This run uses the ASAP7 PDK with modified .lib files. The gates' delay, capacitance and power values were changed, so the results differ from those of the original ASAP7. The other PDK files (.lef, .gds, wire RC) are unchanged.

[config.mk]
export PLATFORM = asap7
export DESIGN_NAME = hdmi_pattern_gen
export DESIGN_NICKNAME = d
export VERILOG_FILES = /design/src/rtl/hdmi_pkg.sv /design/src/rtl/hdmi_timing_cnt.sv /design/src/rtl/hdmi_pattern_gen.sv
export SDC_FILE = /design/constraint.sdc
export NUM_CORES = 1
export LEC_CHECK = 0
export BC_NLDM_LIB_FILES = /design/modified/asap7sc7p5t_AO_RVT_FF_nldm_211120.lib /design/modified/asap7sc7p5t_INVBUF_RVT_FF_nldm_220122.lib /design/modified/asap7sc7p5t_OA_RVT_FF_nldm_211120.lib /design/modified/asap7sc7p5t_SIMPLE_RVT_FF_nldm_211120.lib /design/modified/asap7sc7p5t_SEQ_RVT_FF_nldm_220123.lib
export BUFFER_PORTS_ARGS = -buffer_cell BUFx4_ASAP7_75t_R
export CAP_MARGIN = 20
export CELL_PAD_IN_SITES_DETAIL_PLACEMENT = 0
export CELL_PAD_IN_SITES_GLOBAL_PLACEMENT = 1
export CORE_MARGIN = 3
export CORE_UTILIZATION = 40
export CORNER = BC
export CTS_BUF_LIST = BUFx4_ASAP7_75t_R BUFx8_ASAP7_75t_R BUFx16f_ASAP7_75t_R
export CTS_CLUSTER_DIAMETER = 25
export CTS_CLUSTER_SIZE = 10
export DETAILED_ROUTE_END_ITERATION = 10
export PLACE_DENSITY = 0.81
export SETUP_SLACK_MARGIN = 30.0
export SYNTH_ARGS = -nofsm -noshare
export SYNTH_HDL_FRONTEND = slang
export SYNTH_SLANG_ARGS = --single-unit
[constraint.sdc]
# times in ps, capacitances in fF
create_clock -name clk -period 740 [get_ports clk]
set_clock_uncertainty 20 [all_clocks]
set_input_delay 0 -clock clk [delete_from_list [all_inputs] [get_ports clk]]
set_output_delay 0 -clock clk [all_outputs]
set_load 5 [all_outputs]
[src/rtl/hdmi_pkg.sv]
// Shared types and constants for the HDMI-style pattern generator.
//   pix_t      : one 8-bit colour component
//   pg_mode_e  : payload selection (ramp, colour bars, solid)
//   ycbcr_t    : one pixel as {Y, Cb, Cr}
//   BAR_YCBCR  : the eight colour-bar values, left to right
//   DEF_*      : default 1080p timing
package hdmi_pkg;

  typedef logic [7:0] pix_t;

  typedef enum logic [1:0] {
    PG_RAMP  = 2'd0,
    PG_BARS  = 2'd1,
    PG_SOLID = 2'd2
  } pg_mode_e;

  typedef struct packed {
    pix_t y;
    pix_t cb;
    pix_t cr;
  } ycbcr_t;

  localparam ycbcr_t BAR_YCBCR [8] = '{
    '{8'd235, 8'd128, 8'd128},
    '{8'd210, 8'd16,  8'd146},
    '{8'd170, 8'd166, 8'd16 },
    '{8'd145, 8'd54,  8'd34 },
    '{8'd106, 8'd202, 8'd222},
    '{8'd81,  8'd90,  8'd240},
    '{8'd41,  8'd240, 8'd110},
    '{8'd16,  8'd128, 8'd128}
  };

  localparam int DEF_N                   = 2;
  localparam int DEF_X_RES               = 1920;
  localparam int DEF_Y_RES               = 1080;
  localparam int DEF_H_SYNC_CYC          = 44;
  localparam int DEF_H_BACK_PORCH_CYC    = 148;
  localparam int DEF_H_FRONT_PORCH_CYC   = 88;
  localparam int DEF_V_SYNC_LINES        = 5;
  localparam int DEF_V_BACK_PORCH_LINES  = 36;
  localparam int DEF_V_FRONT_PORCH_LINES = 4;

endpackage

[src/rtl/hdmi_timing_cnt.sv]
// Raster position counters and timing decode.
//   clk, rst_n      : clock, asynchronous active-low reset
//   adv             : advance the position by one clock (wraps at frame end)
//   last            : current position is the final clock of the frame
//   nxt_*           : sync / valid / frame_done decoded for the position the
//                     counters move to at this edge, so the parent can
//                     register them and have outputs aligned to the counters
//   nxt_bar         : colour-bar index of that position's beat
module hdmi_timing_cnt
  import hdmi_pkg::*;
#(
  parameter int N                   = DEF_N,
  parameter int X_RES               = DEF_X_RES,
  parameter int Y_RES               = DEF_Y_RES,
  parameter int H_SYNC_CYC          = DEF_H_SYNC_CYC,
  parameter int H_BACK_PORCH_CYC    = DEF_H_BACK_PORCH_CYC,
  parameter int H_FRONT_PORCH_CYC   = DEF_H_FRONT_PORCH_CYC,
  parameter int V_SYNC_LINES        = DEF_V_SYNC_LINES,
  parameter int V_BACK_PORCH_LINES  = DEF_V_BACK_PORCH_LINES,
  parameter int V_FRONT_PORCH_LINES = DEF_V_FRONT_PORCH_LINES
) (
  input  logic       clk,
  input  logic       rst_n,
  input  logic       adv,
  output logic       last,
  output logic       nxt_h_sync,
  output logic       nxt_v_sync,
  output logic       nxt_valid,
  output logic       nxt_frame_done,
  output logic [2:0] nxt_bar
);

  localparam int H_ACT     = X_RES / N;
  localparam int H_A0      = H_SYNC_CYC + H_BACK_PORCH_CYC;
  localparam int H_TOT     = H_A0 + H_ACT + H_FRONT_PORCH_CYC;
  localparam int V_A0      = V_SYNC_LINES + V_BACK_PORCH_LINES;
  localparam int V_TOT     = V_A0 + Y_RES + V_FRONT_PORCH_LINES;
  localparam int H_W       = $clog2(H_TOT);
  localparam int V_W       = $clog2(V_TOT);
  // X_RES is a multiple of 8*N, so a bar spans whole beats
  localparam int BAR_BEATS = H_ACT / 8;

  typedef logic [H_W-1:0] h_t;
  typedef logic [V_W-1:0] v_t;

  localparam h_t H_LAST     = h_t'(H_TOT - 1);
  localparam h_t H_SYNC_END = h_t'(H_SYNC_CYC);
  localparam h_t H_ACT_BEG  = h_t'(H_A0);
  localparam h_t H_ACT_END  = h_t'(H_A0 + H_ACT);
  localparam h_t H_BAR_LEN  = h_t'(BAR_BEATS);
  localparam v_t V_LAST     = v_t'(V_TOT - 1);
  localparam v_t V_SYNC_END = v_t'(V_SYNC_LINES);
  localparam v_t V_ACT_BEG  = v_t'(V_A0);
  localparam v_t V_ACT_END  = v_t'(V_A0 + Y_RES);

  h_t h_cnt, h_nxt, beat;
  v_t v_cnt, v_nxt;

  always_comb begin
    h_nxt = h_cnt;
    v_nxt = v_cnt;
    if (adv) begin
      if (h_cnt == H_LAST) begin
        h_nxt = '0;
        v_nxt = (v_cnt == V_LAST) ? '0 : v_cnt + 1'b1;
      end else begin
        h_nxt = h_cnt + 1'b1;
      end
    end
  end

  always_ff @(posedge clk or negedge rst_n) begin
    if (!rst_n) begin
      h_cnt <= '0;
      v_cnt <= '0;
    end else begin
      h_cnt <= h_nxt;
      v_cnt <= v_nxt;
    end
  end

  assign last           = (h_cnt == H_LAST) && (v_cnt == V_LAST);
  assign nxt_h_sync     = (h_nxt < H_SYNC_END);
  assign nxt_v_sync     = (v_nxt < V_SYNC_END);
  assign nxt_valid      = (v_nxt >= V_ACT_BEG) && (v_nxt < V_ACT_END) &&
                          (h_nxt >= H_ACT_BEG) && (h_nxt < H_ACT_END);
  assign nxt_frame_done = (h_nxt == H_LAST) && (v_nxt == V_LAST);
  // beat index within the line; only meaningful while nxt_valid
  assign beat           = h_nxt - H_ACT_BEG;
  assign nxt_bar        = 3'(beat / H_BAR_LEN);

endmodule

[src/rtl/hdmi_pattern_gen.sv]
// HDMI-style raster source: CEA-like timing at N pixels per clock with a
// ramp, colour-bar or solid-colour payload.
//   clk, rst_n            : clock, asynchronous active-low reset
//   en                    : run request; sampled at frame start and frame end
//   i_mode                : 0 ramp, 1 colour bars, 2/3 solid
//   i_solid_y/cb/cr       : solid colour, latched at frame start
//   o_hdmi_v_sync/h_sync  : sync outputs
//   o_hdmi_data_valid     : active pixels present
//   o_hdmi_data_y/cr/cb   : lane i carries pixel N*beat+i
//   o_frame_done          : pulse on the last clock of a frame
module hdmi_pattern_gen
  import hdmi_pkg::*;
#(
  parameter int N                   = DEF_N,
  parameter int X_RES               = DEF_X_RES,
  parameter int Y_RES               = DEF_Y_RES,
  parameter int H_SYNC_CYC          = DEF_H_SYNC_CYC,
  parameter int H_BACK_PORCH_CYC    = DEF_H_BACK_PORCH_CYC,
  parameter int H_FRONT_PORCH_CYC   = DEF_H_FRONT_PORCH_CYC,
  parameter int V_SYNC_LINES        = DEF_V_SYNC_LINES,
  parameter int V_BACK_PORCH_LINES  = DEF_V_BACK_PORCH_LINES,
  parameter int V_FRONT_PORCH_LINES = DEF_V_FRONT_PORCH_LINES
) (
  input  logic                   clk,
  input  logic                   rst_n,
  input  logic                   en,
  input  logic [1:0]             i_mode,
  input  logic [7:0]             i_solid_y,
  input  logic [7:0]             i_solid_cb,
  input  logic [7:0]             i_solid_cr,
  output logic                   o_hdmi_v_sync,
  output logic                   o_hdmi_h_sync,
  output logic                   o_hdmi_data_valid,
  output logic signed [N-1:0][7:0] o_hdmi_data_y,
  output logic signed [N-1:0][7:0] o_hdmi_data_cr,
  output logic signed [N-1:0][7:0] o_hdmi_data_cb,
  output logic                   o_frame_done
);

  typedef enum logic {ST_IDLE, ST_RUN} state_e;

  state_e   state;
  pg_mode_e mode_q, mode_in, mode_eff;
  pix_t     sy_q, scb_q, scr_q, sy_eff, scb_eff, scr_eff;
  pix_t     ramp_q, ramp_nxt;
  ycbcr_t   pix_nxt;
  logic     adv, last, start, stop, emit;
  logic     t_hs, t_vs, t_dv, t_fd;
  logic [2:0] t_bar;

  assign adv = (state == ST_RUN);

  hdmi_timing_cnt #(
    .N                   (N),
    .X_RES               (X_RES),
    .Y_RES               (Y_RES),
    .H_SYNC_CYC          (H_SYNC_CYC),
    .H_BACK_PORCH_CYC    (H_BACK_PORCH_CYC),
    .H_FRONT_PORCH_CYC   (H_FRONT_PORCH_CYC),
    .V_SYNC_LINES        (V_SYNC_LINES),
    .V_BACK_PORCH_LINES  (V_BACK_PORCH_LINES),
    .V_FRONT_PORCH_LINES (V_FRONT_PORCH_LINES)
  ) u_timing (
    .clk            (clk),
    .rst_n          (rst_n),
    .adv            (adv),
    .last           (last),
    .nxt_h_sync     (t_hs),
    .nxt_v_sync     (t_vs),
    .nxt_valid      (t_dv),
    .nxt_frame_done (t_fd),
    .nxt_bar        (t_bar)
  );

  // A frame starts from IDLE or back-to-back at the end of a frame; the
  // counters wrap to line 0 / clock 0 by themselves in the latter case.
  assign start = en && ((state == ST_IDLE) || last);
  assign stop  = (state == ST_RUN) && last && !en;
  assign emit  = start || ((state == ST_RUN) && !stop);

  always_comb begin
    case (i_mode)
      2'd0:    mode_in = PG_RAMP;
      2'd1:    mode_in = PG_BARS;
      default: mode_in = PG_SOLID;
    endcase
  end

  // At a start edge the freshly sampled inputs apply to the beat being built
  assign mode_eff = start ? mode_in    : mode_q;
  assign sy_eff   = start ? i_solid_y  : sy_q;
  assign scb_eff  = start ? i_solid_cb : scb_q;
  assign scr_eff  = start ? i_solid_cr : scr_q;
  assign ramp_nxt = ramp_q + 8'd1;

  // Every lane of a beat falls in the same bar, so one pixel value serves all lanes
  always_comb begin
    case (mode_eff)
      PG_RAMP: pix_nxt = {ramp_nxt, ramp_nxt, ramp_nxt};
      PG_BARS: pix_nxt = BAR_YCBCR[t_bar];
      default: pix_nxt = {sy_eff, scb_eff, scr_eff};
    endcase
  end

  // Output stage: FSM, mode latch and registered raster outputs
  always_ff @(posedge clk or negedge rst_n) begin
    if (!rst_n) begin
      state             <= ST_IDLE;
      mode_q            <= PG_RAMP;
      sy_q              <= '0;
      scb_q             <= '0;
      scr_q             <= '0;
      ramp_q            <= '0;
      o_hdmi_v_sync     <= 1'b0;
      o_hdmi_h_sync     <= 1'b0;
      o_hdmi_data_valid <= 1'b0;
      o_frame_done      <= 1'b0;
      o_hdmi_data_y     <= '0;
      o_hdmi_data_cb    <= '0;
      o_hdmi_data_cr    <= '0;
    end else begin
      if (start) begin
        state  <= ST_RUN;
        mode_q <= mode_in;
        sy_q   <= i_solid_y;
        scb_q  <= i_solid_cb;
        scr_q  <= i_solid_cr;
      end else if (stop) begin
        state  <= ST_IDLE;
      end

      if (emit) begin
        o_hdmi_v_sync     <= t_vs;
        o_hdmi_h_sync     <= t_hs;
        o_hdmi_data_valid <= t_dv;
        o_frame_done      <= t_fd;
        // data holds between valid beats
        if (t_dv) begin
          if (mode_eff == PG_RAMP) ramp_q <= ramp_nxt;
          o_hdmi_data_y  <= {N{pix_nxt.y}};
          o_hdmi_data_cb <= {N{pix_nxt.cb}};
          o_hdmi_data_cr <= {N{pix_nxt.cr}};
        end
      end else begin
        o_hdmi_v_sync     <= 1'b0;
        o_hdmi_h_sync     <= 1'b0;
        o_hdmi_data_valid <= 1'b0;
        o_frame_done      <= 1'b0;
        o_hdmi_data_y     <= '0;
        o_hdmi_data_cb    <= '0;
        o_hdmi_data_cr    <= '0;
      end
    end
  end

endmodule
[asap7_excerpts/config.mk]
# Excerpt of asap7/config.mk
# The design's config.mk overrides what is set with ?=.
export DONT_USE_CELLS          = *x1p*_ASAP7* *xp*_ASAP7*
export DONT_USE_CELLS          += SDF* ICG*
export MIN_ROUTING_LAYER       ?= M2
export MIN_CLK_ROUTING_LAYER   ?= M4
export MAX_ROUTING_LAYER       ?= M7
[asap7_excerpts/tech.lef]
# Excerpt of asap7/lef/asap7_tech_1x_201209.lef
LAYER M1
  TYPE ROUTING ;
  DIRECTION VERTICAL ;
  PITCH 0.036 ;
  WIDTH 0.018 ;
END M1
LAYER M2
  TYPE ROUTING ;
  DIRECTION HORIZONTAL ;
  WIDTH 0.018 ;
  PITCH 0.045 0.036 ;
END M2
LAYER M3
  TYPE ROUTING ;
  DIRECTION VERTICAL ;
  PITCH 0.036 ;
  WIDTH 0.018 ;
END M3
LAYER M4
  TYPE ROUTING ;
  DIRECTION HORIZONTAL ;
  PITCH 0.048 ;
  WIDTH 0.024 ;
END M4
LAYER M5
  TYPE ROUTING ;
  DIRECTION VERTICAL ;
  PITCH 0.048 ;
  WIDTH 0.024 ;
END M5
LAYER M6
  TYPE ROUTING ;
  DIRECTION HORIZONTAL ;
  PITCH 0.064 ;
  WIDTH 0.032 ;
END M6
LAYER M7
  TYPE ROUTING ;
  DIRECTION VERTICAL ;
  PITCH 0.064 ;
  WIDTH 0.032 ;
  TYPE ROUTING ;
  DIRECTION VERTICAL ;
END M7
# Excerpt of asap7/lef/asap7sc7p5t_28_R_1x_220121a.lef
SITE asap7sc7p5t
  CLASS CORE ;
  SIZE 0.054 BY 0.270 ;
END asap7sc7p5t
[asap7_excerpts/setRC.tcl]
# Excerpt of asap7/setRC.tcl
# Resistance in kohm and capacitance in fF, per um of wire. Final timing uses extracted values instead.
set_layer_rc -layer M2 -resistance 4.62311E-02 -capacitance 1.84542E-01
set_layer_rc -layer M3 -resistance 3.63251E-02 -capacitance 1.53955E-01
set_layer_rc -layer M4 -resistance 2.03083E-02 -capacitance 1.89434E-01
set_layer_rc -layer M5 -resistance 1.93005E-02 -capacitance 1.71593E-01
set_layer_rc -layer M6 -resistance 1.18619E-02 -capacitance 1.76146E-01
set_layer_rc -layer M7 -resistance 1.25311E-02 -capacitance 1.47030E-01
set_wire_rc -signal -resistance 3.23151E-02 -capacitance 1.73323E-01
set_wire_rc -clock -resistance 5.13971E-02 -capacitance 1.44549E-01
[asap7_excerpts/modified/cells.lib]
/* Modified .lib (not the original ASAP7 values) */
/* Excerpt of the modified library that the flow read. Cells: for some kinds of gate, the type with
   the most total area after synthesis of run 1. Some cells of the worst setup path after layout of
   run 1 are included. Delay tables are given for some arcs of that path, cut to the rows and
   columns near its slews and loads. Where several tables fit an arc's edges, the slowest sets its
   delay; tables that set no delay on this path are left out. Further tables are examples, with
   their first few index points only. All files have the units and conditions of the first. Other
   cells, attributes and tables are omitted. */
/* /design/modified/asap7sc7p5t_AO_RVT_FF_nldm_211120.lib (modified) */
library (asap7sc7p5t_AO_RVT_FF_nldm_211120) {
  delay_model : table_lookup;
  capacitive_load_unit (1,ff);
  leakage_power_unit : "1pW";
  time_unit : "1ps";
  voltage_unit : "1V";
  nom_voltage : 0.77;
  lu_table_template (delay_template_7x7_x1) {
    variable_1 : input_net_transition;
    variable_2 : total_output_net_capacitance;
  }
  cell (AO221x1_ASAP7_75t_R) {
    area : 0.1458;
    leakage_power () {
      value : 124.215;
    }
    pin (Y) {
      direction : output;
      function : "(A1 * A2) + (B1 * B2) + (C)";
      timing () {
        related_pin : "A2";
        timing_sense : positive_unate;
        timing_type : combinational;
        when : "(A1 * !B1 * !B2 * !C)";
        cell_rise (delay_template_7x7_x1) {
          index_1 ("5, 10");
          index_2 ("5.76, 11.52, 23.04");
          values ( \
            "28.7523, 41.4468, 66.5739", \
            "29.557, 42.2527, 67.3739" \
          );
        }
      }
    }
    pin (A1) {
      direction : input;
      capacitance : 0.46147;
    }
    pin (A2) {
      direction : input;
      capacitance : 0.431387;
    }
    pin (B1) {
      direction : input;
      capacitance : 0.501983;
    }
    pin (B2) {
      direction : input;
      capacitance : 0.473076;
    }
    pin (C) {
      direction : input;
      capacitance : 0.470283;
    }
  }
  cell (AO32x1_ASAP7_75t_R) {
    area : 0.11664;
    pin (Y) {
      direction : output;
      function : "(A1 * A2 * A3) + (B1 * B2)";
      timing () {
        related_pin : "B2";
        timing_sense : positive_unate;
        timing_type : combinational;
        when : "(A1 * A2 * !A3 * B1)";
        cell_fall (delay_template_7x7_x1) {
          index_1 ("20, 40");
          index_2 ("0.72, 1.44");
          values ( \
            "21.1688, 23.216", \
            "26.0388, 28.0831" \
          );
        }
      }
    }
    pin (A1) {
      direction : input;
      capacitance : 0.489221;
    }
    pin (A2) {
      direction : input;
      capacitance : 0.413369;
    }
    pin (A3) {
      direction : input;
      capacitance : 0.455354;
    }
    pin (B1) {
      direction : input;
      capacitance : 0.4276;
    }
    pin (B2) {
      direction : input;
      capacitance : 0.389918;
    }
  }
}
/* /design/modified/asap7sc7p5t_INVBUF_RVT_FF_nldm_220122.lib (modified) */
library (asap7sc7p5t_INVBUF_RVT_FF_nldm_211120) {
  lu_table_template (delay_template_7x7_x1) {
    variable_1 : input_net_transition;
    variable_2 : total_output_net_capacitance;
  }
  cell (BUFx2_ASAP7_75t_R) {
    area : 0.0729;
    leakage_power () {
      value : 90.4577;
    }
    pin (Y) {
      direction : output;
      function : "A";
      timing () {
        related_pin : "A";
        timing_sense : positive_unate;
        timing_type : combinational;
        cell_rise (delay_template_7x7_x1) {
          index_1 ("5, 10, 20");
          index_2 ("1.44, 2.88");
          values ( \
            "9.23976, 10.905", \
            "10.35, 12.011", \
            "12.3175, 13.9681" \
          );
        }
      }
    }
    pin (A) {
      direction : input;
      capacitance : 0.69245;
    }
  }
  cell (INVx1_ASAP7_75t_R) {
    area : 0.04374;
    leakage_power () {
      value : 45.9888;
    }
    pin (Y) {
      direction : output;
      function : "!A";
    }
    pin (A) {
      direction : input;
      capacitance : 0.608507;
    }
  }
  cell (INVx2_ASAP7_75t_R) {
    area : 0.05832;
    pin (Y) {
      direction : output;
      function : "!A";
      timing () {
        related_pin : "A";
        timing_sense : negative_unate;
        timing_type : combinational;
        cell_fall (delay_template_7x7_x1) {
          index_1 ("20, 40");
          index_2 ("5.76, 11.52, 23.04");
          values ( \
            "13.7265, 20.38, 33.3317", \
            "17.8251, 26.175, 39.6276" \
          );
        }
      }
    }
    pin (A) {
      direction : input;
      capacitance : 1.1752;
    }
  }
}
/* /design/modified/asap7sc7p5t_OA_RVT_FF_nldm_211120.lib (modified) */
library (asap7sc7p5t_OA_RVT_FF_nldm_211120) {
  lu_table_template (delay_template_7x7_x1) {
    variable_1 : input_net_transition;
    variable_2 : total_output_net_capacitance;
  }
  power_lut_template (power_template_7x7_x1) {
    variable_1 : input_transition_time;
    variable_2 : total_output_net_capacitance;
  }
  cell (OA211x2_ASAP7_75t_R) {
    area : 0.11664;
    pin (Y) {
      direction : output;
      function : "(A1 * B * C) + (A2 * B * C)";
      timing () {
        related_pin : "B";
        timing_sense : positive_unate;
        timing_type : combinational;
        when : "(A1 * !A2 * C)";
        cell_rise (delay_template_7x7_x1) {
          index_1 ("10, 20");
          index_2 ("1.44, 2.88");
          values ( \
            "12.6028, 14.3265", \
            "13.8839, 15.6079" \
          );
        }
      }
    }
    pin (A1) {
      direction : input;
      capacitance : 0.568224;
    }
    pin (A2) {
      direction : input;
      capacitance : 0.59894;
    }
    pin (B) {
      direction : input;
      capacitance : 0.458868;
    }
    pin (C) {
      direction : input;
      capacitance : 0.469624;
    }
  }
  cell (OA21x2_ASAP7_75t_R) {
    area : 0.10206;
    leakage_power () {
      value : 131.416;
    }
    pin (Y) {
      direction : output;
      function : "(A1 * B) + (A2 * B)";
      internal_power () {
        related_pin : "B";
        when : "(!A1 * A2)";
        rise_power (power_template_7x7_x1) {
          index_1 ("5, 10");
          index_2 ("1.44, 2.88, 5.76");
          values ( \
            "0.148137, 0.154992, 0.162632", \
            "0.144112, 0.150512, 0.158558" \
          );
        }
      }
    }
    pin (A1) {
      direction : input;
      capacitance : 0.649275;
    }
    pin (A2) {
      direction : input;
      capacitance : 0.680915;
    }
    pin (B) {
      direction : input;
      capacitance : 0.668137;
    }
  }
}
/* /design/modified/asap7sc7p5t_SIMPLE_RVT_FF_nldm_211120.lib (modified) */
library (asap7sc7p5t_SIMPLE_RVT_FF_nldm_250407) {
  lu_table_template (delay_template_7x7) {
    variable_1 : input_net_transition;
    variable_2 : total_output_net_capacitance;
  }
  power_lut_template (power_template_7x7) {
    variable_1 : input_transition_time;
    variable_2 : total_output_net_capacitance;
  }
  cell (AND2x2_ASAP7_75t_R) {
    area : 0.08748;
    pin (Y) {
      direction : output;
      function : "(A * B)";
      timing () {
        related_pin : "A";
        timing_sense : positive_unate;
        timing_type : combinational;
        cell_fall (delay_template_7x7) {
          index_1 ("20, 40, 80, 160");
          index_2 ("2.88, 5.76, 11.52");
          values ( \
            "22.2938, 26.1762, 33.2476", \
            "27.713, 31.6799, 38.7987", \
            "35.4446, 39.5663, 46.7912", \
            "46.6062, 51.0493, 58.454" \
          );
        }
      }
    }
    pin (A) {
      direction : input;
      capacitance : 0.723875;
    }
    pin (B) {
      direction : input;
      capacitance : 0.738574;
    }
  }
  cell (AND3x1_ASAP7_75t_R) {
    area : 0.08748;
    cell_leakage_power : 104.461;
    leakage_power () {
      value : 104.461;
    }
    pin (Y) {
      direction : output;
      function : "(A * B * C)";
    }
    pin (A) {
      direction : input;
      capacitance : 0.836252;
    }
    pin (B) {
      direction : input;
      capacitance : 0.783932;
    }
    pin (C) {
      direction : input;
      capacitance : 0.826134;
    }
  }
  cell (NAND2x1_ASAP7_75t_R) {
    area : 0.08748;
    cell_leakage_power : 93.4692;
    leakage_power () {
      value : 93.4692;
    }
    pin (Y) {
      direction : output;
      function : "(!A) + (!B)";
      timing () {
        related_pin : "A";
        timing_sense : negative_unate;
        timing_type : combinational;
        cell_rise (delay_template_7x7) {
          index_1 ("5, 10, 20");
          index_2 ("0.72, 1.44, 2.88");
          values ( \
            "5.11826, 6.43975, 9.00854", \
            "6.20003, 7.52941, 10.1157", \
            "8.11424, 9.69599, 12.3842" \
          );
        }
      }
      internal_power () {
        related_pin : "B";
        rise_power (power_template_7x7) {
          index_1 ("5, 10");
          index_2 ("0.72, 1.44");
          values ( \
            "0.147625, 0.161402", \
            "0.134643, 0.146596" \
          );
        }
      }
    }
    pin (A) {
      direction : input;
      capacitance : 1.0574;
    }
    pin (B) {
      direction : input;
      capacitance : 1.05894;
    }
  }
  cell (NOR2x1_ASAP7_75t_R) {
    area : 0.08748;
    cell_leakage_power : 65.5982;
    leakage_power () {
      value : 65.5982;
    }
    pin (Y) {
      direction : output;
      function : "(!A * !B)";
      timing () {
        related_pin : "A";
        timing_sense : negative_unate;
        timing_type : combinational;
        cell_rise (delay_template_7x7) {
          index_1 ("5, 10, 20");
          index_2 ("0.72, 1.44");
          values ( \
            "3.84408, 4.91434", \
            "4.53456, 5.63898", \
            "5.42412, 6.74089" \
          );
        }
      }
    }
    pin (A) {
      direction : input;
      capacitance : 1.02407;
    }
    pin (B) {
      direction : input;
      capacitance : 1.03794;
    }
  }
  cell (OR3x1_ASAP7_75t_R) {
    area : 0.08748;
    cell_leakage_power : 66.2541;
    leakage_power () {
      value : 66.2541;
    }
    pin (Y) {
      direction : output;
      function : "(A) + (B) + (C)";
    }
    pin (A) {
      direction : input;
      capacitance : 0.68638;
    }
    pin (B) {
      direction : input;
      capacitance : 0.643846;
    }
    pin (C) {
      direction : input;
      capacitance : 0.678581;
    }
  }
  cell (OR4x1_ASAP7_75t_R) {
    area : 0.10206;
    pin (Y) {
      direction : output;
      function : "(A) + (B) + (C) + (D)";
      timing () {
        related_pin : "A";
        timing_sense : positive_unate;
        timing_type : combinational;
        cell_fall (delay_template_7x7) {
          index_1 ("20, 40, 80");
          index_2 ("5.76, 11.52, 23.04");
          values ( \
            "28.6567, 38.5421, 57.3971", \
            "32.2633, 42.1643, 61.036", \
            "37.4422, 47.5582, 66.6004" \
          );
        }
      }
    }
    pin (A) {
      direction : input;
      capacitance : 0.689777;
    }
    pin (B) {
      direction : input;
      capacitance : 0.644327;
    }
    pin (C) {
      direction : input;
      capacitance : 0.642951;
    }
    pin (D) {
      direction : input;
      capacitance : 0.661965;
    }
  }
  cell (TIEHIx1_ASAP7_75t_R) {
    area : 0.04374;
    cell_leakage_power : 0.821604;
    leakage_power () {
      value : 0.821604;
    }
    pin (H) {
      direction : output;
      function : "1";
    }
  }
  cell (XOR2x2_ASAP7_75t_R) {
    area : 0.16038;
    cell_leakage_power : 205.036;
    leakage_power () {
      value : 205.036;
    }
    pin (Y) {
      direction : output;
      function : "(A * !B) + (!A * B)";
      timing () {
        related_pin : "A";
        timing_sense : non_unate;
        timing_type : combinational;
        cell_rise (delay_template_7x7) {
          index_1 ("5, 10");
          index_2 ("1.44, 2.88, 5.76");
          values ( \
            "13.3784, 14.8757, 17.4245", \
            "14.2282, 15.7279, 18.2762" \
          );
        }
      }
    }
    pin (A) {
      direction : input;
      capacitance : 0.926118;
    }
    pin (B) {
      direction : input;
      capacitance : 1.00602;
    }
  }
}
/* /design/modified/asap7sc7p5t_SEQ_RVT_FF_nldm_220123.lib (modified) */
library (asap7sc7p5t_SEQ_RVT_FF_nldm_220123) {
  lu_table_template (delay_template_7x7) {
    variable_1 : input_net_transition;
    variable_2 : total_output_net_capacitance;
  }
  power_lut_template (passive_power_template_7x1) {
    variable_1 : input_transition_time;
  }
  cell (DFFASRHQNx1_ASAP7_75t_R) {
    area : 0.37908;
    leakage_power () {
      value : 324.141;
    }
    pin (QN) {
      direction : output;
      function : "IQN";
      timing () {
        related_pin : "CLK";
        timing_sense : non_unate;
        timing_type : rising_edge;
        cell_fall (delay_template_7x7) {
          index_1 ("5, 10, 20");
          index_2 ("5.76, 11.52, 23.04");
          values ( \
            "36.6534, 46.7517, 64.778", \
            "37.6512, 47.7491, 65.7599", \
            "39.4745, 49.5706, 67.5779" \
          );
        }
      }
    }
    pin (CLK) {
      direction : input;
      capacitance : 0.578625;
      internal_power () {
        when : "(!D * !RESETN * !SETN * !QN)";
        rise_power (passive_power_template_7x1) {
          index_1 ("5, 10");
          values ( \
            "0.284325, 0.280211" \
          );
        }
      }
    }
    pin (D) {
      direction : input;
      capacitance : 0.716943;
    }
    pin (RESETN) {
      direction : input;
      capacitance : 0.923345;
    }
    pin (SETN) {
      direction : input;
      capacitance : 1.33913;
    }
    ff (IQN,IQNN) {
      clear : "!SETN";
      clocked_on : "CLK";
      next_state : "!D";
      preset : "!RESETN";
    }
  }
}
# results with the modified .lib
# ---- The excerpt's cells in the synthesized netlist of run 1
# cell count area_um2
set synth_cell_usage {}
lappend synth_cell_usage {DFFASRHQNx1 85 32.222}
lappend synth_cell_usage {OA21x2 40 4.082}
lappend synth_cell_usage {NAND2x1 45 3.937}
lappend synth_cell_usage {BUFx2 40 2.916}
lappend synth_cell_usage {INVx1 63 2.756}
lappend synth_cell_usage {AO221x1 14 2.041}
lappend synth_cell_usage {AND3x1 22 1.925}
lappend synth_cell_usage {XOR2x2 12 1.925}
lappend synth_cell_usage {AND2x2 21 1.837}
lappend synth_cell_usage {OR3x1 21 1.837}
lappend synth_cell_usage {OA211x2 13 1.516}
lappend synth_cell_usage {NOR2x1 13 1.137}
lappend synth_cell_usage {AO32x1 8 0.933}
lappend synth_cell_usage {OR4x1 5 0.510}
lappend synth_cell_usage {INVx2 1 0.058}
lappend synth_cell_usage {TIEHIx1 1 0.044}
lappend synth_cell_usage {{types not in the excerpt (34)} 136 18.779}
lappend synth_cell_usage {{all cells} 540 78.455}

# ---- Worst setup path after layout of run 1, arc by arc
# Extracted parasitics: loads include the wires, and delays are computed at the effective capacitance, not at the whole load.
dict set report layout_path_start {
  kind {reg-to-reg}
  launch_clock_arrival_ps 35.5
}
# cell pins edge_in_out wire_delay_in_ps in_slew_ps output_load_fF arc_delay_ps
set layout_arcs {}
lappend layout_arcs {DFFASRHQNx1 {CLK -> QN} {rise -> fall} 0.0 14.4 9.92 45.1}
lappend layout_arcs {OR4x1 {A -> Y} {fall -> fall} 1.1 42.0 9.36 37.9}
lappend layout_arcs {OR3x1 {C -> Y} {fall -> fall} 0.5 39.1 3.43 23.1}
lappend layout_arcs {OR5x1 {D -> Y} {fall -> fall} 0.3 16.1 4.57 32.2}
lappend layout_arcs {OR3x1 {B -> Y} {fall -> fall} 0.4 22.9 3.34 21.5}
lappend layout_arcs {AOI211x1 {B -> Y} {fall -> rise} 0.4 15.6 0.89 10.1}
lappend layout_arcs {AO21x1 {B -> Y} {rise -> rise} 0.1 16.1 2.75 15.5}
lappend layout_arcs {OA211x2 {B -> Y} {rise -> rise} 0.3 16.4 0.60 12.4}
lappend layout_arcs {AO221x1 {A2 -> Y} {rise -> rise} 0.1 4.6 15.30 47.6}
lappend layout_arcs {OR2x2 {B -> Y} {rise -> rise} 4.2 84.1 12.73 28.6}
lappend layout_arcs {INVx2 {A -> Y} {rise -> fall} 0.9 32.0 13.32 24.5}
lappend layout_arcs {AND2x2 {A -> Y} {fall -> fall} 3.7 41.2 6.58 32.0}
lappend layout_arcs {AO32x1 {B2 -> Y} {fall -> fall} 0.8 22.4 0.75 21.8}
lappend layout_arcs {OR3x1 {B -> Y} {fall -> fall} 0.1 8.0 0.82 14.1}
dict set report layout_path_end {
  arrival_ps 415.0
  t_required_ps 753.8
  setup_slack_ps 338.8
}

# results with the modified .lib
==> flow_summary.yaml, run 1 <==
outcome:
  status: "complete, no violations"
floorplan:
  dieArea_um2: 400
  core_um2: 188
  die_h_um: 20.0
  rows: 50
  initial_utilization_pct: 41.7
  boundaryPins: 81
  dieWidth_um: 20.0
finish:
  final_area_um2: 103
  layout.nets: 863
  final_layout_size_suffix_gt1_share_pct: 47.3
  final_common_cell: "BUFx2"
  final_cell_mix: "BUFx2 (164), BUFx4 (89), DFFASRHQNx1 (85), TIEHIx1 (85), INVx1 (64)"
  antenna_cells: 0
  syn_to_final_growth_pct: 31.9
clock_tree:
  cts_root_buf: "BUFx4"
  cts_buffers: 9
  clk_pin_slew_ps: 14
  clock-sinks: 85
  insertion_delay_ps: 37
  cts_tree: "built"
  cts.path.max_buffers: 2
  h-tree-depth: 3
pwr:
  power.total_w: 0.000227
  ir_drop_v: 0.000924
  seq_power_share_pct: 49.2
  combPwrFrac_pct: 10.6
  p_sw_w: 0.0000837
  power_density_nw_per_um2: 2200
  intPower_w: 0.000143
  swShare_pct: 36.9
  clkPwrFrac_pct: 40.3
  p_leak_nw: 87.1
routing:
  avgRoutedWirePerCell_um: 2.14
  dr.pass1.iters: 4
  avgViaCountPerCell: 6.79
  postRouteAntennaNets: 0
  drtIter0Drc: 127
  wl_m2_um: 747
  route.m4.wl_um: 220
  num_vias: 6376
  wl_um: 2010
  drc_errors: 0
  wl_m3_um: 959
global_route:
  overflow: 0
  grt_pass1_vias: 5740
  grt_pass1_wl_um: 3100
  grt_max_degree: 83
  grt_usage_pct: 5.91
sta:
  setup_viol: 0
  fin_setup_tns_ps: 0
  period_needed_ps: 401
  fmax_mhz: 2490
  hold_slack_ps: 1.21
  slew_headroom_pct: 45.3
  period_share_pct: 54.2
  final-max-slew-violation-count: 0
  hold_viol: 0
  rsz0062_at_grt: "no"
  tightest_slew_ps: 175
logic_synthesis:
  synth_compound_area_share_pct: 26.0
  synth_ff_type: "DFFASRHQNx1"
  synth.ff_latch_count: 85
  yosysTopAreaCellShare_pct: 41.1
  ys.warnings.count: 1
  synth_comb_area_leader: "compound AO/OA/AOI/OAI gates"
  ys_seq_area_share_pct: 41.1
  synth_fa_ha_area_share_pct: 0
  synth_xor_area_share_pct: 4.70
  syn_area_per_cell_um2: 0.145
  synthArstFlopShare_pct: 100
  yosysTopAreaCell: "DFFASRHQNx1"
  syn_area_um2: 78.5
  synth_cell_types: 50
  yosys.area_share.simple_pct: 19.8
  ys_top_cells_by_area: "DFFASRHQNx1 (41%), OA21x2 (5.2%), NAND2x1 (5.0%)"
  syn-instance-count: 540
worst_setup_path:
  critPathKind: "reg2reg"
  endpoint: "o_hdmi_data_y[6]"
  arrival_ps: 415
  ff2ff_path_depth: 13
  cp-end-kind: "flop"
  reg2reg_to: "o_hdmi_data_y[6]"
  rrSetupSlack_ps: 339
  cp-startpoint: "adv"
  worstPathMaxFanout: 17
  start_kind: "flop"
  reg2reg_from: "adv"
  cp.required_ps: 754
placement:
  io_buffers: 80
  gp_congestion: 0.570
  dp_hpwl_um: 1410
  placed_area_um2: 89.8
worst_hold_path:
  hp-start: "i_mode[1]"
  hp-class: "in2reg"
flow_run:
  drv_cap: 0
==> metal layers <==
layer  share of wire, %  up-vias  GRT usage [%]
M5                  4.0        0           2.13
M6                    0        0              0
M3                   48      447           11.5
M7                    0        -              0
M4                   11       61           1.46
M1                    -     2384              -
M2                   37     3484           13.6
==> what timing repair did <==
action | CTS | global route
setup buffers | 0 | 0
hold buffers | 158 | 7
endpoints found under the hold margin | 135 | 3
==> layout make-up <==
cell class | count | area [um2]
well taps | 100 | 2.92
clock buffers | 9 | 0.919
multi-input cells | 342 | 39.6
fillers | 879 | 84.6
inverters | 65 | 2.90
repair buffers | 246 | 20.6
tie cells | 85 | 3.72
clock inverters | 7 | 0.598
flip-flops and latches | 85 | 32.2
==> power by group through the flow <==
stage,Combinational (W),Sequential [W],Clock [W]
4_1_cts,0.0000228,0.000112,0.0000926
2_1_floorplan,0.00000472,0.000115,0
6_report,0.0000240,0.000112,0.0000914
5_1_grt,0.0000255,0.000112,0.0000976
3_3_place_gp,0.0000122,0.000115,0
3_5_place_dp,0.0000122,0.000115,0
==> sequential cells by signal (all words and copies together) (netlist names) <==
register,count
u_timing.v_cnt,11
o_hdmi_v_sync,1
ramp_q,8
o_hdmi_data_y,8
scr_q,8
o_hdmi_data_cb,8
o_frame_done,1
scb_q,8
sy_q,8
o_hdmi_data_valid,1
o_hdmi_data_cr,8
u_timing.h_cnt,11
adv,1
o_hdmi_h_sync,1
mode_q,2
==> logic make-up after synthesis <==
logic type | after synthesis
flip-flops | 85
AO/OA/AOI/OAI | 157
buffers and inverters | 112
AND/OR/NAND/NOR | 162
XOR/XNOR | 23
other | 1
==> worst min path at each step <==
stage / to / slack, ps / cells past startpoint
2_1_floorplan: adv / -31 / 0
3_3_place_gp: scb_q[6] / -5 / 2
3_5_place_dp: scb_q[6] / -5 / 2
4_1_cts: scr_q[7] / -18 / 5
5_1_grt: o_hdmi_data_y[5] / 0.2 / 8
6_report: mode_q[0] / 1 / 8
==> stage by stage <==
step / utilization [%] / setup WS, ps / cells
final: 55.0 / 339 / 939
after global routing: 55.0 / 334 / 939
after CTS: 54.7 / 348 / 932
after detailed placement: 47.8 / 350 / 758
after global placement: 47.6 / 353 / 757
after floorplan: - / 414 / 624
==> cells in the mapped netlist, drive strengths merged, types with 7 or more instances <==
cell and n:
AO21 19, AND2 23, AO22 8, OR3 23, NOR2 13, AO32 8
AND3 22, OA21 40, OAI21 11, AO221 15, XOR2 12, AOI21 7
BUF 47, NAND2 46, OA211 13, DFFASRHQN 85, XNOR2 11, OR2 8
INV 65
==> worst max-delay path, cell delays in order, from the launching register on <==
cell and delay (ps):
DFFASRHQNx1 45, OR4x1 38, OR3x1 23, OR5x1 32, OR3x1 22, AOI211x1 10
AO21x1 16, OA211x2 12, AO221x1 48, OR2x2 29, INVx2 24, AND2x2 32
AO32x1 22, OR3x1 14
No activity file was read; power rests on OpenSTA's default activity.
==> inputs of run 2 (changes only) <==
--- a/config.mk
+++ b/config.mk
@@ -17,7 +17,7 @@
 export CTS_CLUSTER_DIAMETER = 25
 export CTS_CLUSTER_SIZE = 10
 export DETAILED_ROUTE_END_ITERATION = 10
-export PLACE_DENSITY = 0.81
+export PLACE_DENSITY = 0.83
 export SETUP_SLACK_MARGIN = 30.0
 export SYNTH_ARGS = -nofsm -noshare
 export SYNTH_HDL_FRONTEND = slang
==> constraint.sdc (replaced) <==
# times in ps, capacitances in fF
create_clock -name clk -period 360 [get_ports clk]
set_clock_uncertainty 20 [all_clocks]
set_input_delay 0 -clock clk [delete_from_list [all_inputs] [get_ports clk]]
set_output_delay 0 -clock clk [all_outputs]
set_load 5 [all_outputs]
# results with the modified .lib
==> run 2 against run 1 <==
- clock power up 96%
- die area unchanged
- first-iteration DRC count up 31%
- critical path depth unchanged
- largest cell class unchanged
- utilization up 0.81 points
- final cell count up 1.8%
- critical endpoint is now o_hdmi_data_cr[4]
==> flow_summary.yaml, run 2 (synthesis gave the netlist of run 1 again) <==
floorplan:
  initial_utilization_pct: 41.7
  dieArea_um2: 400
  core_um2: 188
  boundaryPins: 81
  dieWidth_um: 20.0
  die_h_um: 20.0
  rows: 50
finish:
  final_common_cell: "BUFx2"
  antenna_cells: 0
  syn_to_final_growth_pct: 33.8
  final_area_um2: 105
  layout.nets: 882
  final_layout_size_suffix_gt1_share_pct: 49.2
  final_cell_mix: "BUFx2 (163), BUFx4 (89), DFFASRHQNx1 (85), TIEHIx1 (85), INVx1 (63)"
  nFillCells: 924
  ff_latch_area_um2: 32.2
  multi_input_area_um2: 39.8
  top_regs: "u_timing.h_cnt x11, u_timing.v_cnt x11"
clock_tree:
  cts_buffers: 9
  clk_pin_slew_ps: 15
  insertion_delay_ps: 37
  cts_tree: "built"
  h-tree-depth: 3
  cts.path.max_buffers: 2
  cts_root_buf: "BUFx4"
  clock-sinks: 85
routing:
  drtIter0Drc: 166
  avgRoutedWirePerCell_um: 2.15
  postRouteAntennaNets: 0
  num_vias: 6551
  avgViaCountPerCell: 6.85
  wl_um: 2050
  dr.pass1.iters: 4
  drc_errors: 0
outcome:
  status: "complete, no violations"
sta:
  fmax_mhz: 3070
  hold_viol: 0
  rsz0062_at_grt: "no"
  tightest_slew_ps: 147
  setup_ws_ps: 34.1
  period_needed_ps: 326
  final-max-slew-violation-count: 0
  period_share_pct: 90.5
  slew_headroom_pct: 54.2
  fin_setup_tns_ps: 0
  setup_viol: 0
placement:
  dp_hpwl_um: 1440
  placed_area_um2: 90.2
  io_buffers: 80
  gp_congestion: 0.579
  place_ws_ps: 14.7
global_route:
  grt_max_degree: 79
  grt_pass1_vias: 5830
  grt_usage_pct: 5.98
  grt_pass1_wl_um: 3140
  overflow: 0
pwr:
  p_sw_w: 0.000166
  seq_power_share_pct: 50.1
  clkPwrFrac_pct: 39.1
  intPower_w: 0.000292
  ir_drop_v: 0.00161
  power_density_nw_per_um2: 4370
  p_leak_nw: 89.6
  combPwrFrac_pct: 10.8
  swShare_pct: 36.3
worst_setup_path:
  reg2reg_to: "o_hdmi_data_cr[4]"
  reg2reg_from: "u_timing.h_cnt[3]"
  cp-startpoint: "u_timing.h_cnt[3]"
  start_kind: "flop"
  cp-end-kind: "flop"
  ff2ff_path_depth: 13
  endpoint: "o_hdmi_data_cr[4]"
  critPathKind: "reg2reg"
  rrSetupSlack_ps: 34
  worstPathMaxFanout: 12
  cp.required_ps: 367
  arrival_ps: 333
flow_run:
  drv_cap: 0
worst_hold_path:
  hp-class: "in2reg"
[run 2: cell types whose count changed in the layout (fill, tap and decap cells not counted), sizes merged]
| cell | before | now |
|---|---|---|
| BUF | 255 | 274 |
| INV | 72 | 70 |
[run 2: power groups by stage]
stage | Combinational [W] | Sequential (W) | Clock (W)
6_report | 0.0000497 | 0.000230 | 0.000179
5_1_grt | 0.0000527 | 0.000229 | 0.000190
4_1_cts | 0.0000476 | 0.000230 | 0.000181
3_5_place_dp | 0.0000250 | 0.000236 | 0
3_3_place_gp | 0.0000249 | 0.000236 | 0
2_1_floorplan | 0.00000965 | 0.000236 | 0
[run 2: stage by stage]
step	hold WS, ps	util [%]	power [W]	instances
floorplan	-31.0	-	0.000245	624
global placement	-5.04	48.0	0.000261	765
detailed placement	-4.93	48.0	0.000261	765
CTS	-18.2	55.2	0.000458	944
global route	4.02	55.8	0.000472	956
finish	4.12	55.8	0.000458	956
[run 2: layout make-up]
cell class | count | area share, %
Tie cell | 85 | 3.54
Clock inverter | 5 | 0.403
Clock buffer | 9 | 0.875
Sequential cell | 85 | 30.7
Tap cell | 100 | 2.78
Multi-Input combinational cell | 342 | 37.9
Inverter | 65 | 2.78
Timing Repair Buffer | 265 | 21.1
[run 2: critical path, cell delays in order, from the launching register on]
cell	delay [ps]
DFFASRHQNx1	29
AND4x2	32
AND2x4	19
AO211x2	23
INVx5	11
AO21x1	16
AO32x1	21
AO21x2	19
AO221x1	25
OA211x2	20
OR3x2	20
AOI22x1	14
AND5x1	31
AO221x2	14
[run 2: repair_timing]
| action | CTS | global route |
|---|---|---|
| cloned | 0 | 0 |
| pin swaps | 1 | 5 |
| hold buffers | 160 | 4 |
| setup buffers | 5 | 8 |
| endpoints found under the setup margin | 17 | 8 |
| hold endpoints to repair | 137 | 2 |
[run 2: worst min-delay path by stage]
| stage | from | endpoint | slack, ps | cells after the start |
|---|---|---|---|---|
| after CTS | i_solid_cb[1] | scb_q[1] | -18 | 5 |
| final | i_mode[0] | mode_q[0] | 4 | 8 |
| after detailed placement | i_solid_cb[0] | scb_q[0] | -5 | 2 |
| after global placement | i_solid_cr[6] | scr_q[6] | -5 | 2 |
| after floorplan | rst_n | adv | -31 | 0 |
| after global routing | i_mode[0] | mode_q[0] | 4 | 8 |
[run 2: routing by layer]
| layer | wire [um] | global-route usage, % |
|---|---|---|
| M5 | 74 | 2.11 |
| M2 | 746 | 13.5 |
| M6 | 0 | 0 |
| M4 | 226 | 1.53 |
| M7 | 0 | 0 |
| M3 | 1000 | 11.9 |
==> inputs of run 3 (changes only) <==
--- a/config.mk
+++ b/config.mk
@@ -6,7 +6,7 @@
 export NUM_CORES = 1
 export LEC_CHECK = 0
 export BC_NLDM_LIB_FILES = /design/modified/asap7sc7p5t_AO_RVT_FF_nldm_211120.lib /design/modified/asap7sc7p5t_INVBUF_RVT_FF_nldm_220122.lib /design/modified/asap7sc7p5t_OA_RVT_FF_nldm_211120.lib /design/modified/asap7sc7p5t_SIMPLE_RVT_FF_nldm_211120.lib /design/modified/asap7sc7p5t_SEQ_RVT_FF_nldm_220123.lib
-export BUFFER_PORTS_ARGS = -buffer_cell BUFx4_ASAP7_75t_R
+export BUFFER_PORTS_ARGS = -buffer_cell BUFx2_ASAP7_75t_R
 export CAP_MARGIN = 20
 export CELL_PAD_IN_SITES_DETAIL_PLACEMENT = 0
 export CELL_PAD_IN_SITES_GLOBAL_PLACEMENT = 1
# results with the modified .lib
==> run 3 against run 2 <==
- utilization fell by 0.33 points
- register-to-register slack improved by 2 ps
- sequential cell count did not move
- cell area fell by 0.60%
- worst hold slack got worse by 1.5 ps
- critical path depth did not move
- power rose by 6.8%
- setup slack improved by 2.3 ps
- final cell count rose by 1.0%
- sequential power barely moved
- clock power rose by 18%
- fmax rose by 0.71%
- largest power group unchanged
- highest routed layer unchanged
==> flow_summary.yaml, run 3 (synthesis gave the netlist of run 1 again) <==
worst_setup_path:
  cp.required_ps: 367
  critPathKind: "reg2reg"
  cp-end-kind: "flop"
  ff2ff_path_depth: 13
  arrival_ps: 331
  crit_chain: "AND4x2, AND2x4, AO211x2, INVx5, AO21x1, AO32x1, AO21x2, AO221x1, OA211x2, OR3x2, AOI22x1, AND5x1, AO221x2"
  endpoint: "o_hdmi_data_cr[4]"
  reg2reg_to: "o_hdmi_data_cr[4]"
  slowest_stage: "AND4x2"
  cp-startpoint: "u_timing.h_cnt[9]"
  worstPathMaxFanout: 12
  start_kind: "flop"
  cpPeakStageDelay_ps: 32
  reg2reg_from: "u_timing.h_cnt[9]"
  rrSetupSlack_ps: 36
pwr:
  p_leak_nw: 85.4
  intPower_w: 0.000299
  power.total_w: 0.000490
  swShare_pct: 38.9
  clkPwrFrac_pct: 43.2
  power_density_nw_per_um2: 4690
  ir_drop_v: 0.00173
  seq_power_share_pct: 46.8
  combPwrFrac_pct: 10.0
  p_sw_w: 0.000190
finish:
  final_layout_size_suffix_gt1_share_pct: 49.4
  antenna_cells: 0
  final_cell_mix: "BUFx2 (249), DFFASRHQNx1 (85), TIEHIx1 (85)"
  final_cells: 966
  final_common_cell: "BUFx2"
  top_regs: "u_timing.h_cnt x11, u_timing.v_cnt x11"
  syn_to_final_growth_pct: 33.0
  layout.nets: 890
floorplan:
  dieWidth_um: 20.0
  boundaryPins: 81
  dieArea_um2: 400
  die_h_um: 20.0
  core_um2: 188
  initial_utilization_pct: 41.7
  rows: 50
sta:
  setup_viol: 0
  tightest_slew_ps: 127
  final-max-slew-violation-count: 0
  period_share_pct: 89.9
  hold_viol: 0
  slew_headroom_pct: 60.2
  fmax_mhz: 3090
  hold_slack_ps: 2.65
  period_needed_ps: 324
  rsz0062_at_grt: "no"
  fin_setup_tns_ps: 0
global_route:
  grt_pass1_vias: 5770
  grt_usage_pct: 6.04
  grt_pass1_wl_um: 3170
  grt_max_degree: 51
  overflow: 0
clock_tree:
  cts_root_buf: "BUFx4"
  insertion_delay_ps: 38
  clock-sinks: 85
  cts_tree: "built"
  cts.path.max_buffers: 2
  clk_pin_slew_ps: 17
  h-tree-depth: 3
  cts_buffers: 9
routing:
  drc_errors: 0
  drtIter0Drc: 169
  postRouteAntennaNets: 0
  wl_um: 2070
  num_vias: 6599
  dr.pass1.iters: 6
  avgViaCountPerCell: 6.83
  avgRoutedWirePerCell_um: 2.14
placement:
  place_inst: 768
  dp_hpwl_um: 1430
  io_buffers: 80
  gp_congestion: 0.572
outcome:
  status: "complete, no violations"
flow_run:
  drv_cap: 0
worst_hold_path:
  hp-class: "in2reg"
-- run 3: changes by cell type in the layout (fill, tap and decap cells not counted), sizes merged --
| cell | delta |
|---|---|
| BUF | +8 |
| CKINVDC | +3 |
| INV | -1 |
-- run 3: how the worst min path moves through the flow --
stage,start,end,slack [ps],cells past startpoint
floorplan,rst_n,adv,-31,0
global placement,i_solid_cr[6],scr_q[6],-9,2
detailed placement,i_solid_y[2],sy_q[2],-9,2
CTS,i_solid_cr[2],scr_q[2],-23,5
global route,i_solid_cr[6],scr_q[6],2,8
finish,i_solid_cr[6],scr_q[6],3,8
-- run 3: metrics by stage --
| step | util (%) | worst slack (ps) | cell area (um2) |
|---|---|---|---|
| CTS | 54.6 | 32.5 | 103 |
| finish | 55.5 | 36.4 | 104 |
| detailed placement | 47.0 | 13.6 | 88.4 |
| global route | 55.5 | 30.0 | 104 |
| floorplan | - | 34.1 | 82.1 |
| global placement | 46.8 | 18.2 | 88.0 |
-- run 3: per-layer routing --
metal,vias up,wire length [um],global-route usage [%]
M7,-,0,0
M6,0,0,0
M5,0,77,1.97
M4,77,220,1.43
M3,489,1020,12.0
M2,3595,753,13.9
M1,2438,-,-
-- run 3: power by group through the flow --
| stage | sequential (W) | clock, W | combinational [W] |
|---|---|---|---|
| after detailed placement | 0.000235 | 0 | 0.0000238 |
| final | 0.000229 | 0.000212 | 0.0000489 |
| after global routing | 0.000229 | 0.000225 | 0.0000519 |
| after global placement | 0.000236 | 0 | 0.0000227 |
| after floorplan | 0.000236 | 0 | 0.00000965 |
| after CTS | 0.000229 | 0.000214 | 0.0000454 |
-- run 3: area by class of cell --
class                           count  area, um2
Sequential cell                    85       32.2
Clock buffer                        9      0.919
Tap cell                          100       2.92
Clock inverter                      7       1.44
Fill cell                         877       83.7
Tie cell                           85       3.72
Multi-Input combinational cell    342       39.7
Timing Repair Buffer              273       20.5
Inverter                           65       2.92
-- run 3: critical path, delay by kind of cell (launching register included) --
| family | cells | cell delay, ps |
|---|---|---|
| AOI/OAI and AO/OA | 8 | 149 |
| and+or+nand+nor | 4 | 101 |
| buffers and inverters | 1 | 11 |
| DFF | 1 | 29 |
-- run 3: what timing repair did --
item                                   in CTS  in global routing
setup endpoints to repair                  19                  8
resized for setup                           3                  3
pin swaps                                   1                  4
endpoints found under the hold margin     137                  3
setup buffers                               4                  9
hold buffers                              158                 11
